===== src/rtl/wb_b3_pkg.sv =====
// Shared Wishbone B3 constants and the RAM arbiter state encoding.
package wb_b3_pkg;

   localparam logic [2:0] CTI_CLASSIC = 3'b000;
   localparam logic [2:0] CTI_CONST   = 3'b001;
   localparam logic [2:0] CTI_INCR    = 3'b010;
   localparam logic [2:0] CTI_EOB     = 3'b111;

   localparam logic [1:0] BTE_LIN    = 2'b00;
   localparam logic [1:0] BTE_WRAP4  = 2'b01;
   localparam logic [1:0] BTE_WRAP8  = 2'b10;
   localparam logic [1:0] BTE_WRAP16 = 2'b11;

   typedef enum logic [1:0] {
      IDLE = 2'd0,
      GNT0 = 2'd1,
      GNT1 = 2'd2
   } arb_state_e;

endpackage


===== src/rtl/wb_bus_watchdog.sv =====
// Stall counter for the granted master; flags the cycle a strobe has waited TIMEOUT cycles.
module wb_bus_watchdog #(
   parameter int unsigned TIMEOUT = 64
) (
   input  logic wb_clk_i,
   input  logic wb_rst_ni,
   input  logic active,
   input  logic stb,
   input  logic resp,
   input  logic restart,
   output logic expire_c
);

   localparam int unsigned CW = (TIMEOUT > 0) ? $clog2(TIMEOUT + 1) : 1;

   logic [CW-1:0] wdt;
   logic          hit;

   assign hit      = (TIMEOUT != 0) && (wdt == CW'(TIMEOUT));
   // A slave response landing on the terminal cycle wins over the watchdog.
   assign expire_c = active && stb && hit && !resp;

   always_ff @(posedge wb_clk_i) begin
      if (!wb_rst_ni) begin
         wdt <= '0;
      end else if (restart || !active || !stb || resp || hit) begin
         wdt <= '0;
      end else if (wdt != CW'(TIMEOUT)) begin
         wdt <= wdt + 1'b1;
      end
   end

endmodule


===== src/rtl/wb_b3_ram_arbiter.sv =====
// Two-master Wishbone B3 arbiter for the on-chip RAM port: cycle-held grant,
// round-robin idle pick and a stall watchdog that errors out a hung slave.
module wb_b3_ram_arbiter
   import wb_b3_pkg::*;
#(
   parameter int unsigned dw      = 32,
   parameter int unsigned aw      = 32,
   parameter int unsigned TIMEOUT = 64
) (
   input  logic              wb_clk_i,
   input  logic              wb_rst_ni,
   input  logic [aw-1:0]     m0_adr_i,
   input  logic [dw-1:0]     m0_dat_i,
   input  logic [dw/8-1:0]   m0_sel_i,
   input  logic              m0_we_i,
   input  logic [1:0]        m0_bte_i,
   input  logic [2:0]        m0_cti_i,
   input  logic              m0_cyc_i,
   input  logic              m0_stb_i,
   output logic              m0_ack_o,
   output logic              m0_err_o,
   output logic              m0_rty_o,
   output logic [dw-1:0]     m0_dat_o,
   input  logic [aw-1:0]     m1_adr_i,
   input  logic [dw-1:0]     m1_dat_i,
   input  logic [dw/8-1:0]   m1_sel_i,
   input  logic              m1_we_i,
   input  logic [1:0]        m1_bte_i,
   input  logic [2:0]        m1_cti_i,
   input  logic              m1_cyc_i,
   input  logic              m1_stb_i,
   output logic              m1_ack_o,
   output logic              m1_err_o,
   output logic              m1_rty_o,
   output logic [dw-1:0]     m1_dat_o,
   output logic [aw-1:0]     s_adr_o,
   output logic [dw-1:0]     s_dat_o,
   output logic [dw/8-1:0]   s_sel_o,
   output logic              s_we_o,
   output logic [1:0]        s_bte_o,
   output logic [2:0]        s_cti_o,
   output logic              s_cyc_o,
   output logic              s_stb_o,
   input  logic              s_ack_i,
   input  logic              s_err_i,
   input  logic              s_rty_i,
   input  logic [dw-1:0]     s_dat_i
);

   arb_state_e state_q, state_d;
   logic       last_gnt_q, last_gnt_d;
   logic       kill_q, kill_d;
   logic       restart;
   logic       gnt0, gnt1, granted;
   logic       g_cyc, g_stb, gate;
   logic       expire_c;

   always_ff @(posedge wb_clk_i) begin
      if (!wb_rst_ni) begin
         state_q    <= IDLE;
         last_gnt_q <= 1'b1;
         kill_q     <= 1'b0;
      end else begin
         state_q    <= state_d;
         last_gnt_q <= last_gnt_d;
         kill_q     <= kill_d;
      end
   end

   // Grant is only released when the owner drops cyc; handover is zero-gap.
   always_comb begin
      state_d    = state_q;
      last_gnt_d = last_gnt_q;
      kill_d     = kill_q;
      case (state_q)
         IDLE: begin
            if (m0_cyc_i && m1_cyc_i) state_d = last_gnt_q ? GNT0 : GNT1;
            else if (m0_cyc_i)        state_d = GNT0;
            else if (m1_cyc_i)        state_d = GNT1;
         end
         GNT0: begin
            if (!m0_cyc_i) begin
               last_gnt_d = 1'b0;
               state_d    = m1_cyc_i ? GNT1 : IDLE;
            end
         end
         GNT1: begin
            if (!m1_cyc_i) begin
               last_gnt_d = 1'b1;
               state_d    = m0_cyc_i ? GNT0 : IDLE;
            end
         end
         default: state_d = IDLE;
      endcase
      restart = (state_d != state_q);
      // Once the watchdog fires, the slave is cut off until the owner ends its cycle.
      if (!granted || !g_cyc || restart) kill_d = 1'b0;
      else if (expire_c)                 kill_d = 1'b1;
   end

   assign gnt0    = wb_rst_ni && (state_q == GNT0);
   assign gnt1    = wb_rst_ni && (state_q == GNT1);
   assign granted = gnt0 || gnt1;
   assign g_cyc   = gnt1 ? m1_cyc_i : m0_cyc_i;
   assign g_stb   = gnt1 ? m1_stb_i : m0_stb_i;
   assign gate    = kill_q || expire_c;

   wb_bus_watchdog #(.TIMEOUT(TIMEOUT)) u_wdt (
      .wb_clk_i  (wb_clk_i),
      .wb_rst_ni (wb_rst_ni),
      .active    (granted && !kill_q),
      .stb       (g_stb),
      .resp      (s_ack_i || s_err_i || s_rty_i),
      .restart   (restart),
      .expire_c  (expire_c)
   );

   assign s_adr_o = gnt1 ? m1_adr_i : m0_adr_i;
   assign s_dat_o = gnt1 ? m1_dat_i : m0_dat_i;
   assign s_sel_o = gnt1 ? m1_sel_i : m0_sel_i;
   assign s_bte_o = gnt1 ? m1_bte_i : m0_bte_i;
   assign s_cti_o = gnt1 ? m1_cti_i : m0_cti_i;
   assign s_we_o  = (gnt0 && m0_we_i) || (gnt1 && m1_we_i);
   assign s_cyc_o = granted && g_cyc && !gate;
   assign s_stb_o = granted && g_stb && !gate;

   assign m0_ack_o = gnt0 && s_ack_i;
   assign m0_err_o = gnt0 && (s_err_i || expire_c);
   assign m0_rty_o = gnt0 && s_rty_i;
   assign m1_ack_o = gnt1 && s_ack_i;
   assign m1_err_o = gnt1 && (s_err_i || expire_c);
   assign m1_rty_o = gnt1 && s_rty_i;
   assign m0_dat_o = s_dat_i;
   assign m1_dat_o = s_dat_i;

endmodule


===== config.mk =====
export PLATFORM = asap7
export DESIGN_NAME = wb_b3_ram_arbiter
export DESIGN_NICKNAME = d
export VERILOG_FILES = /design/src/rtl/wb_b3_pkg.sv /design/src/rtl/wb_bus_watchdog.sv /design/src/rtl/wb_b3_ram_arbiter.sv
export SDC_FILE = /design/constraint.sdc
export NUM_CORES = 1
export LEC_CHECK = 0
export BUFFER_PORTS_ARGS = -buffer_cell BUFx2_ASAP7_75t_R
export CAP_MARGIN = 10
export CORE_AREA = 0.5 0.5 11 11.2
export CORNER = BC
export CTS_BUF_LIST = BUFx8_ASAP7_75t_R
export CTS_CLUSTER_SIZE = 30
export DETAILED_ROUTE_END_ITERATION = 7
export DIE_AREA = 0 0 11.5 11.7
export PLACE_DENSITY = 0.76
export SETUP_SLACK_MARGIN = 2.0
export SKIP_LAST_GASP = 1
export SYNTH_ARGS = -nofsm -noshare
export SYNTH_HDL_FRONTEND = slang
export SYNTH_SLANG_ARGS = --single-unit

===== constraint.sdc =====
# times in ps, capacitances in fF
create_clock -name wb_clk_i -period 167 [get_ports wb_clk_i]
set_clock_uncertainty 20 [all_clocks]
set_input_delay 25.05 -clock wb_clk_i [delete_from_list [all_inputs] [get_ports wb_clk_i]]
set_output_delay 25.05 -clock wb_clk_i [all_outputs]
set_load 1 [all_outputs]

== Word level (Yosys, flattened, before mapping) ==
Cells that the tools add are included.

* Bitwise logic cells: 1
* Multiplexer cells: 19
* Eq/ne operators: 7
* Reductions and logical operators: 43
* $add $sub $neg: 1

{| class="wikitable"
|+ Operators with widths
! cell !! number
|-
| two-way mux 32 bit || 2
|-
| logical AND 1 bit || 19
|-
| two-way mux 2 bit || 8
|-
| logical OR 1 bit || 12
|-
| adder 7 x 1 -> 7 bit, second input constant || 1
|-
| equality test 7 bit, second input constant || 1
|-
| logical NOT 1 bit || 7
|-
| != test 7 bit, second input constant || 1
|-
| one-hot mux 2 bit (3 select lines) || 1
|-
| two-way mux 1 bit || 5
|-
| two-way mux 4 bit || 1
|-
| != test 2 bit, second input constant || 2
|-
| OR reduction 2 bit || 2
|-
| two-way mux 3 bit || 1
|-
| AND reduction 3 bit || 1
|-
| equality test 2 x 1 -> 1 bit, second input constant || 1
|-
| equality test 2 bit, second input constant || 1
|-
| logical NOT 2 bit || 1
|-
| != test 2 bit || 1
|-
| one-hot mux 1 bit (2 select lines) || 1
|-
| nonzero test 2 bit || 1
|-
| inverter 1 bit || 1
|}

* Word-level logic and storage cells: 75
* Register bits: 11
* Input port bits: 189
* Output and inout bits: 146

== Logic depth before layout (Yosys ltp) ==
Gate-level depths: netlist of the first run.

* Word-level depth: 10
* Mapped depth: 7
* Depth with buffers taken out: 4

== Cells and area by module ==
A second synthesis of the first run with hierarchy kept.

* Cells, all modules: 323
* Area total of the unflattened synthesis: 31.187 µm²

{| class="wikitable"
|+ Modules (own cells, without submodules)
! module !! cells each !! sequential area each (µm²) !! instances !! area each (µm²)
|-
| wb_b3_ram_arbiter || 291 || 1.166 || 1 || 26.594
|-
| wb_bus_watchdog || 32 || 2.041 || 1 || 4.593
|}

== Worst setup path before layout of the first run ==
No wires, ideal clock.

* Path kind: register to output
* Start: register u_wdt.wdt[1]
* End: output m0_err_o
* Required time: 122.0 ps
* Path slack: -17.9 ps
* Data arrival time: 139.8 ps
* Stages on the path, launching flop included: 5
* Buffers on the path: 0
* Cell sequence: DFFHQNx1 > AND3x1 > AND5x1 > OA211x2 > OA21x2

* Word-level cells in the longest chain between the ends: 5

{| class="wikitable"
|+ RTL lines
! element !! line !! text
|-
| start: declaration || wb_bus_watchdog.sv:16 || <nowiki>logic [CW-1:0] wdt;</nowiki>
|-
| start signal: assignment || wb_bus_watchdog.sv:29 || <nowiki>wdt <= wdt + 1'b1;</nowiki>
|-
| equality test 7 bit || wb_bus_watchdog.sv:19 || <nowiki>assign hit = (TIMEOUT != 0) && (wdt == CW'(TIMEOUT));</nowiki>
|-
| logical AND 1 bit (2 in series) || wb_bus_watchdog.sv:21 || <nowiki>assign expire_c = active && stb && hit && !resp;</nowiki>
|-
| logical OR 1 bit || wb_b3_ram_arbiter.sv:128 || <nowiki>assign m0_err_o = gnt0 && (s_err_i || expire_c);</nowiki>
|-
| logical AND 1 bit || wb_b3_ram_arbiter.sv:128 ||
|-
| end: declaration || wb_b3_ram_arbiter.sv:21 || <nowiki>output logic m0_err_o,</nowiki>
|}

Every way passes these cells.

== Worst setup path in the final report of the first run ==
* Start: register state_q[1]
* End: output s_adr_o[6]

* Word-level cells in the longest chain between the ends: 3

{| class="wikitable"
|+ RTL lines
! element !! line !! text
|-
| start: declaration || wb_b3_ram_arbiter.sv:50 || <nowiki>arb_state_e state_q, state_d;</nowiki>
|-
| start signal: assignment || wb_b3_ram_arbiter.sv:64 || <nowiki>state_q <= state_d;</nowiki>
|-
| equality test 2 bit || wb_b3_ram_arbiter.sv:102 || <nowiki>assign gnt1 = wb_rst_ni && (state_q == GNT1);</nowiki>
|-
| logical AND 1 bit || wb_b3_ram_arbiter.sv:102 ||
|-
| two-way mux 32 bit || wb_b3_ram_arbiter.sv:118 || <nowiki>assign s_adr_o = gnt1 ? m1_adr_i : m0_adr_i;</nowiki>
|-
| end: declaration || wb_b3_ram_arbiter.sv:36 || <nowiki>output logic [aw-1:0] s_adr_o,</nowiki>
|}

Every way passes these cells.

==> reports/metrics.csv, run 1 <==
metric,value,unit
Min Hold Slack,0.939,ps
share of cells above drive strength 1,0.780,
Fmax achieved,4260,MHz
CTS tree,built,
maximum vdd ir drop,3.49,mV
placed cells,570,
Die Ht,11.7,um
R2R depth,5,
ANT cells,0,
first-pass GRT wire length,1.69,mm
unrepaired setup endpoints after global routing,true,
"commonest non-fill, non-tap cell in the layout",BUFx2,
Setup Slack @ Placement,-28.8,ps
internal power,0.379,mW
Avg WL per Cell,1.98,um
GRT Residual Overflow,0,
post-route ant nets,0,
Synth Net Count,496,
# DRC,0,
Final Non-Filler Cells,583,
outcome,"complete, but fails checks",
Clock Latency Late Sink,33,ps
final setup violation count,90,
multi-input logic area,19.8,um^2
R2R setup slack,-14,ps
Pleak,35.1,nW
Vias per Instance,6.21,
worst-path fanout max,14,
count of different cell masters after synthesis,30,
htree depth,1,
sequential-to-total area share from yosys stat,0.106,
vias in the first global route,3502,
Final Max Slew Viols,0,
Starting Density,0.275,
WS Path Type,reg -> out,
Worst Setup End Kind,output pin,
Core ar.,110,um^2
FF-to-FF Start,state_q[0],
TritonCTS buffer count,3,
arrival time worst endpoint,190,ps
Seq pwr share,0.200,
Syn Inst Count,307,
FF+latch area,3.22,um^2
clk slew on worst S/H paths,9,ps
hold depth,3,
Hold Path Class,in -> reg,
Hold Crit Endpoint,state_q[0],
max_slew headroom,0.886,
Die W,11.5,um
failing checks,negative setup slack,
Num Clock Sinks,11,
total track usage,0.0962,
Slew @ Worst Pin,36.4,ps
most frequent cells in the layout,"BUFx2 (230), AND2x2 (70), AO21x1 (64)",
root buffer cell,BUFx8,
worst path bufs/invs,3,
pwr dens,10800,mW/mm^2
routability congestion estimate,0.581,
Worst path top cell family by delay,flip-flops,
area grow syn2layout,60.9,%
period utilization,1.41,
Final Util,0.443,
Power Total,0.526,mW
Combinational Power Share,0.566,
PortBufs,238,
Vias,3622,
CP required,122,ps
Net Sw Power,0.147,mW
reg2reg end,u_wdt.wdt[2],
Sw Share,0.279,
setup slack after layout,-68.0,ps
#FFs+latches synth,11,
DP Wirelength,962,um
Iter 0 DRT Violations,27,
post-synth top area cell,AND2x2,
synthesized cell area,30.2,um^2
fin crit period,235,ps
startpoint types,register,
CP Cell Sequence,INVx5 -> AND3x4 -> BUFx6f -> AND2x2 -> AO21x1 -> BUFx2,
Site Rows,39,
1st-pass router iterations,2,
final wirelength,1.16,mm
Final #Nets,695,
worst hold start,wb_rst_ni,
MaxCap Viol Count,0,
largest cells by area after synthesis,"AND2x2 (22%), AO21x1 (19%), BUFx2 (15%)",
full die area,135,um^2
CTS Buffer Depth,2,
"slowest stage cell, crit path",DFFHQNx2,
Clock power frac,0.234,
Yosys warning total,1,
final hold violations,0,
Fillers,554,
largest net degree at the start of global routing,39,
"Avg Cell Area, Syn",0.0983,um^2
IO Pins,335,
share of the synthesized area in the top cell type,0.223,
"slowest stage delay, CP",50,ps
[cell families (layout without fill, tap and decap cells)]
| family | after synthesis | count (layout) | synth area share |
|---|---|---|---|
| AND/OR/NAND/NOR | 112 | 112 | 0.348 |
| buffers and inverters | 92 | 290 | 0.257 |
| XOR/XNOR | 2 | 2 | 0.0111 |
| AO/OA/AOI/OAI | 90 | 90 | 0.278 |
| flip-flops | 11 | 11 | 0.106 |
[state kept, by name, indices dropped and copies added, names as in the netlist]
register	count
kill_q	1
state_q	2
last_gnt_q	1
u_wdt.wdt	7
[layer usage]
layer	GRT usage	wire (um)
M7	0	0
M5	0.0547	128
M3	0.165	448
M6	0.0148	18
M2	0.188	365
M4	0.0633	195
[final cells by class]
class,count,share of cell area
Clock buffer,3,0.0108
Clock inverter,1,0.00120
Inverter,9,0.00991
Multi-Input combinational cell,204,0.407
Sequential cell,11,0.0663
Tap cell,78,0.0468
Timing Repair Buffer,277,0.458
[what timing repair did]
action | CTS | global route
endpoints found under the setup margin | 90 | 90
setup buffers | 4 | 0
pin swaps | 3 | 12
gates cloned | 2 | 2
endpoints found under the hold margin | 1 | 0
resized for setup | 15 | 24
hold buffers | 1 | 0
[how the worst max path moves through the flow]
stage,end,slack (ps),depth (start not counted),startpoint
2_1_floorplan,s_dat_o[23],-17,7,state_q[1]
3_3_place_gp,s_dat_o[9],-27,5,state_q[0]
3_5_place_dp,s_sel_o[3],-29,5,state_q[0]
4_1_cts,s_dat_o[2],-63,6,state_q[1]
5_1_grt,s_sel_o[2],-71,6,state_q[1]
6_report,s_adr_o[6],-68,6,state_q[1]
[stage by stage]
stage | instance area [um^2] | TNS, ps
6_report | 48.6 | -5128
4_1_cts | 47.4 | -4871
2_1_floorplan | 30.2 | -667
3_3_place_gp | 45.5 | -1939
3_5_place_dp | 45.5 | -2042
5_1_grt | 48.6 | -5545
[Yosys cell counts (all sizes together)]
master	n
BUF	83
AND2	79
AO21	78
DFFHQN	11
AND3	9
INV	9
OA21	7
AND4	5
AND5	5
OR3	4
NAND2	3
NOR3	3
OR2	3
AO22	2
AOI22	1
OA211	1
OAI21	1
OR5	1
XNOR2	1
XOR2	1
[tightest hold or removal path, cell delays in order]
cell and delay [ps]:
BUFx2 13, BUFx3 15, AND3x1 11
[power by group through the flow]
stage	sequential, mW	clock, mW	combinational (mW)
after floorplan	0.106	0	0.161
after global placement	0.108	0	0.277
after detailed placement	0.108	0	0.278
after CTS	0.105	0.124	0.290
after global routing	0.105	0.128	0.310
final	0.105	0.123	0.297
No activity file was read; power rests on OpenSTA's default activity.
==> run 2, diff against run 1 <==
--- a/config.mk
+++ b/config.mk
@@ -9,7 +9,7 @@
 export CAP_MARGIN = 10
 export CORE_AREA = 0.5 0.5 11 11.2
 export CORNER = BC
-export CTS_BUF_LIST = BUFx8_ASAP7_75t_R
+export CTS_BUF_LIST = BUFx4_ASAP7_75t_R BUFx8_ASAP7_75t_R BUFx16f_ASAP7_75t_R
 export CTS_CLUSTER_SIZE = 30
 export DETAILED_ROUTE_END_ITERATION = 7
 export DIE_AREA = 0 0 11.5 11.7
==> reports/metrics.csv, run 2 (synthesis results as in run 1) <==
metric,value,unit,change
outcome,"complete, but fails checks",,unchanged
failing checks,negative setup slack,,unchanged
Fillers,543,,was 554
full die area,135,um^2,unchanged
ANT cells,0,,unchanged
Sw Share,0.298,,was 0.279
Vias,3698,,was 3622
max reg flops,7,,unchanged
Final Max Slew Viols,0,,unchanged
DP Wirelength,962,um,unchanged
CTS tree,built,,unchanged
root buffer cell,BUFx4,,was BUFx8
total track usage,0.101,,was 0.0962
Avg WL per Cell,2.04,um,was 1.98 um
Pleak,39.0,nW,was 35.1 nW
# DRC,0,,unchanged
final hold violations,0,,unchanged
post-route ant nets,0,,unchanged
multi-input logic area,21.1,um^2,was 19.8 um^2
Fin Setup TNS,-5838,ps,was -5128 ps
final setup violation count,90,,unchanged
maximum vdd ir drop,2.66,mV,was 3.49 mV
first-pass GRT wire length,1.76,mm,was 1.69 mm
Final #Nets,706,,was 695
TritonCTS buffer count,3,,unchanged
final wirelength,1.21,mm,was 1.16 mm
htree depth,1,,unchanged
WS Path Type,reg -> out,,unchanged
most frequent cells in the layout,"BUFx2 (210), AO21x1 (64), AND2x2 (61)",,"was BUFx2 (230), AND2x2 (70), AO21x1 (64)"
worst hold start,wb_rst_ni,,unchanged
Die W,11.5,um,unchanged
Worst Setup End Kind,output pin,,unchanged
Worst path top cell family by delay,flip-flops,,unchanged
Largest Register,u_wdt.wdt,,unchanged
period utilization,1.47,,was 1.41
MaxCap Viol Count,0,,unchanged
Net Sw Power,0.152,mW,was 0.147 mW
max_slew headroom,0.841,,was 0.886
Regs by FF count,"u_wdt.wdt (7), state_q (2)",,unchanged
Vias per Instance,6.23,,was 6.21
Iter 0 DRT Violations,33,,was 27
unrepaired setup endpoints after global routing,true,,unchanged
"slowest stage delay, CP",50,ps,about the same
Fmax achieved,4060,MHz,was 4260 MHz
CTS Buffer Depth,2,,unchanged
Core ar.,110,um^2,unchanged
reg2reg end,u_wdt.wdt[2],,unchanged
pwr dens,9840,mW/mm^2,was 10800 mW/mm^2
Final Util,0.472,,was 0.443
"slowest stage cell, crit path",DFFHQNx2,,unchanged
CP Cell Sequence,INVx3 -> OR3x2 -> BUFx12f -> AO21x1 -> BUFx2,,was INVx5 -> AND3x4 -> BUFx6f -> AND2x2 -> AO21x1 -> BUFx2
Seq pwr share,0.207,,was 0.200
fin crit period,246,ps,was 235 ps
Clock power frac,0.161,,was 0.234
R2R setup slack,-25,ps,was -14 ps
FF+latch area,3.24,um^2,was 3.22 um^2
setup slack after layout,-79.1,ps,was -68.0 ps
vias in the first global route,3530,,was 3502
Hold Crit Endpoint,state_q[1],,was state_q[0]
hold depth,3,,unchanged
placed cells,570,,unchanged
1st-pass router iterations,3,,was 2
CP required,122,ps,about the same
Final Non-Filler Cells,594,,was 583
GRT Residual Overflow,0,,unchanged
Hold Path Class,in -> reg,,unchanged
Die Ht,11.7,um,unchanged
arrival time worst endpoint,201,ps,was 190 ps
IO Pins,335,,unchanged
worst path bufs/invs,3,,unchanged
FF-to-FF Start,state_q[0],,unchanged
Site Rows,39,,unchanged
Starting Density,0.275,,unchanged
area grow syn2layout,71.4,%,was 60.9%
Num Clock Sinks,11,,unchanged
"commonest non-fill, non-tap cell in the layout",BUFx2,,unchanged
Clock Latency Late Sink,36,ps,was 33 ps
startpoint types,register,,unchanged
PortBufs,238,,unchanged
clk slew on worst S/H paths,12,ps,was 9 ps
Combinational Power Share,0.633,,was 0.566
largest net degree at the start of global routing,36,,was 39
R2R depth,7,,was 5
internal power,0.357,mW,was 0.379 mW
routability congestion estimate,0.581,,unchanged
share of cells above drive strength 1,0.797,,was 0.780
worst-path fanout max,35,,was 14
Slew @ Worst Pin,50.8,ps,was 36.4 ps
[run 2: changes by cell type in the layout (fill, tap and decap cells not counted), moves of 2 or more]
cell	delta
BUFx8	-3
AND5x2	+3
BUFx2	-20
BUFx3	+17
AO22x1	-2
AND5x1	-3
AO22x2	+2
BUFx4f	-2
AND2x2	-9
BUFx6f	+14
BUFx4	+3
AND2x4	+9
[run 2: through the flow]
| stage | power (mW) | hold slack (ps) | cell area [um^2] | worst slack, ps |
|---|---|---|---|---|
| after floorplan | 0.267 | 4.51 | 30.2 | -16.7 |
| after global placement | 0.385 | 23.0 | 45.5 | -26.9 |
| after detailed placement | 0.386 | 23.3 | 45.5 | -28.8 |
| after CTS | 0.493 | 0.00407 | 49.6 | -66.8 |
| after global routing | 0.527 | 0.458 | 51.7 | -75.7 |
| final | 0.509 | 0.532 | 51.7 | -79.1 |
[run 2: how the worst max path moves through the flow]
stage | startpoint | to | slack (ps) | cells after the start
floorplan | state_q[1] | s_dat_o[23] | -17 | 7
global placement | state_q[0] | s_dat_o[9] | -27 | 5
detailed placement | state_q[0] | s_sel_o[3] | -29 | 5
CTS | state_q[1] | s_adr_o[6] | -67 | 6
global route | state_q[0] | s_sel_o[0] | -76 | 5
finish | state_q[0] | s_adr_o[14] | -79 | 5
[run 2: layout make-up]
| class | count | share of cell area |
|---|---|---|
| multi-input combinational | 205 | 0.407 |
| sequential | 11 | 0.0626 |
| clock inverter | 1 | 0.00113 |
| inverter | 9 | 0.00930 |
| tap | 78 | 0.0440 |
| clock buffer | 3 | 0.00592 |
| timing repair buffer | 287 | 0.470 |
[run 2: power groups by stage]
stage	Sequential [mW]	Clock, mW	Combinational [mW]
after global placement	0.108	0	0.277
after floorplan	0.106	0	0.161
after CTS	0.105	0.0824	0.306
final	0.105	0.0818	0.322
after detailed placement	0.108	0	0.278
after global routing	0.105	0.0869	0.335
[run 2: tightest hold or removal path: cells and delay by family]
kind / cells / cell delay, ps
buffers and inverters: 2 / 30
and+or+nand+nor: 1 / 11
[run 2: timing repair]
| item | in CTS | in global routing |
|---|---|---|
| gates cloned | 6 | 3 |
| gates resized for setup | 50 | 51 |
| setup buffers | 6 | 3 |
| setup endpoints to repair | 89 | 90 |
| pin swaps | 4 | 10 |
| endpoints found under the hold margin | 2 | 0 |
| hold buffers | 3 | 0 |
[run 2: metal layers]
| layer | vias up | track usage | wire, um | share of wire |
|---|---|---|---|---|
| M7 | - | 0 | 0 | 0 |
| M6 | 4 | 0.0148 | 16 | 0.013 |
| M5 | 36 | 0.0504 | 119 | 0.098 |
| M4 | 213 | 0.0651 | 212 | 0.17 |
| M3 | 351 | 0.173 | 478 | 0.39 |
| M2 | 1710 | 0.207 | 384 | 0.32 |
| M1 | 1384 | - | - | - |
==> run 3, diff against run 2 <==
--- a/config.mk
+++ b/config.mk
@@ -19,3 +19,4 @@
 export SYNTH_ARGS = -nofsm -noshare
 export SYNTH_HDL_FRONTEND = slang
 export SYNTH_SLANG_ARGS = --single-unit
+export TNS_END_PERCENT = 50
==> reports/metrics.csv, run 3 (synthesis results as in run 1) <==
metric,value,unit,change
1st-pass router iterations,2,,was 3
share of cells above drive strength 1,0.778,,was 0.797
reg2reg end,u_wdt.wdt[4],,was u_wdt.wdt[2]
CP required,122,ps,about the same
startpoint types,register,,unchanged
TritonCTS buffer count,3,,unchanged
Critical Path Start,state_q[0],,unchanged
unrepaired setup endpoints after global routing,true,,unchanged
final wirelength,1.19,mm,was 1.21 mm
Starting Density,0.275,,unchanged
outcome,"complete, but fails checks",,unchanged
setup slack after layout,-71.4,ps,was -79.1 ps
total track usage,0.0971,,was 0.101
first-pass GRT wire length,1.68,mm,was 1.76 mm
Avg WL per Cell,2.03,um,was 2.04 um
Worst Setup End Kind,output pin,,unchanged
# DRC,0,,unchanged
FF-to-FF Start,state_q[1],,was state_q[0]
GR Util M2,0.216,,was 0.207
Pleak,35.3,nW,was 39.0 nW
MaxCap Viol Count,0,,unchanged
post-route ant nets,0,,unchanged
IO Pins,335,,unchanged
Num Clock Sinks,11,,unchanged
Iter 0 DRT Violations,42,,was 33
Clock Latency Late Sink,36,ps,about the same
M3 GRT Util,0.157,,was 0.173
maximum vdd ir drop,3.25,mV,was 2.66 mV
Die W,11.5,um,unchanged
Vias,3646,,was 3698
root buffer cell,BUFx4,,unchanged
Final #Nets,698,,was 706
failing checks,negative setup slack,,unchanged
"commonest non-fill, non-tap cell in the layout",BUFx2,,unchanged
pwr dens,10200,mW/mm^2,was 9840 mW/mm^2
DP Wirelength,975,um,was 962 um
CTS Buffer Depth,2,,unchanged
CP endpoint,s_sel_o[0],,was s_adr_o[14]
Final Non-Filler Cells,586,,was 594
WS Path Type,reg -> out,,unchanged
area grow syn2layout,60.1,%,was 71.4%
max_slew headroom,0.873,,was 0.841
Hold Path Class,in -> reg,,unchanged
Fmax achieved,4200,MHz,was 4060 MHz
fin crit period,238,ps,was 246 ps
placed cells,568,,was 570
worst-path fanout max,17,,was 35
grt M4 use,0.0515,,was 0.0651
Core ar.,110,um^2,unchanged
max reg flops,7,,unchanged
GRT Residual Overflow,0,,unchanged
htree depth,1,,unchanged
CTS tree,built,,unchanged
Setup Slack @ Placement,-35.3,ps,was -28.8 ps
R2R setup slack,-16,ps,was -25 ps
Vias per Instance,6.22,,was 6.23
Fin Setup TNS,-5473,ps,was -5838 ps
vias in the first global route,3435,,was 3530
R2R depth,6,,was 7
arrival time worst endpoint,193,ps,was 201 ps
Slew @ Worst Pin,40.6,ps,was 50.8 ps
period utilization,1.43,,was 1.47
PortBufs,238,,unchanged
most frequent cells in the layout,"BUFx2 (232), AND2x2 (77), AO21x1 (64)",,"was BUFx2 (210), AO21x1 (64), AND2x2 (61)"
Regs by FF count,"u_wdt.wdt (7), state_q (2)",,unchanged
final setup violation count,90,,unchanged
dpl cell area,45.3,um^2,was 45.5 um^2
final hold violations,0,,unchanged
largest net degree at the start of global routing,35,,was 36
Die Ht,11.7,um,unchanged
Final Max Slew Viols,0,,unchanged
clk slew on worst S/H paths,12,ps,about the same
ANT cells,0,,unchanged
design area,48.3,um^2,was 51.7 um^2
full die area,135,um^2,unchanged
Min Hold Slack,2.98,ps,was 0.532 ps
global routing's busiest layer,M2,,unchanged
Site Rows,39,,unchanged
routability congestion estimate,0.617,,was 0.581
Largest Register,u_wdt.wdt,,unchanged
[run 3: cell count changes in the layout (fill, tap and decap cells not counted), sizes merged]
cell / before / now
BUF: 290 / 284
AND3: 10 / 9
INV: 10 / 9
[run 3: final cells by class]
class,count,area [um^2]
fillers,565,61.4
repair buffers,280,22.7
multi-input cells,204,19.2
flip-flops and latches,11,3.22
well taps,78,2.27
inverters,9,0.481
clock buffers,4,0.408
[run 3: where the power goes]
part,internal (mW),switching [mW],total (mW)
clock,0.0569,0.0353,0.0922
combinational,0.192,0.104,0.296
sequential,0.102,0.00246,0.105
total,0.351,0.142,0.493
[run 3: layer usage]
metal / wire length (um) / part of all wire
M2: 388 / 0.33
M3: 444 / 0.37
M6: 13 / 0.011
M5: 130 / 0.11
M7: 0 / 0
M4: 210 / 0.18
[run 3: worst min-delay path by stage]
stage                            from      endpoint  slack [ps]  depth (start not counted)
after floorplan             wb_rst_ni    state_q[0]           5                          1
after global placement    s_dat_i[20]  m0_dat_o[20]          30                          0
after detailed placement  s_dat_i[20]  m0_dat_o[20]          30                          0
after CTS                   wb_rst_ni    last_gnt_q           3                          4
after global routing        wb_rst_ni    last_gnt_q           4                          4
final                       wb_rst_ni    last_gnt_q           3                          4
[run 3: worst max-delay path: stages (launching register included)]
cell and delay, ps:
DFFHQNx1 48, INVx3 7, OR3x2 31, BUFx6f 19, BUFx12f 16, AO21x2 18
BUFx2 14
[run 3: what timing repair did]
item,4_1_cts,5_1_grt
setup buffers,3,2
setup endpoints to repair,90,90
gates resized for setup,19,15
hold buffers,3,0
gates cloned,1,6
hold endpoints to repair,2,0
pin swaps,2,4
[run 3: metrics by stage]
stage | power, mW | util
6_report | 0.493 | 0.440
5_1_grt | 0.510 | 0.440
4_1_cts | 0.486 | 0.430
3_5_place_dp | 0.385 | 0.413
3_3_place_gp | 0.384 | 0.413
2_1_floorplan | 0.267 | -
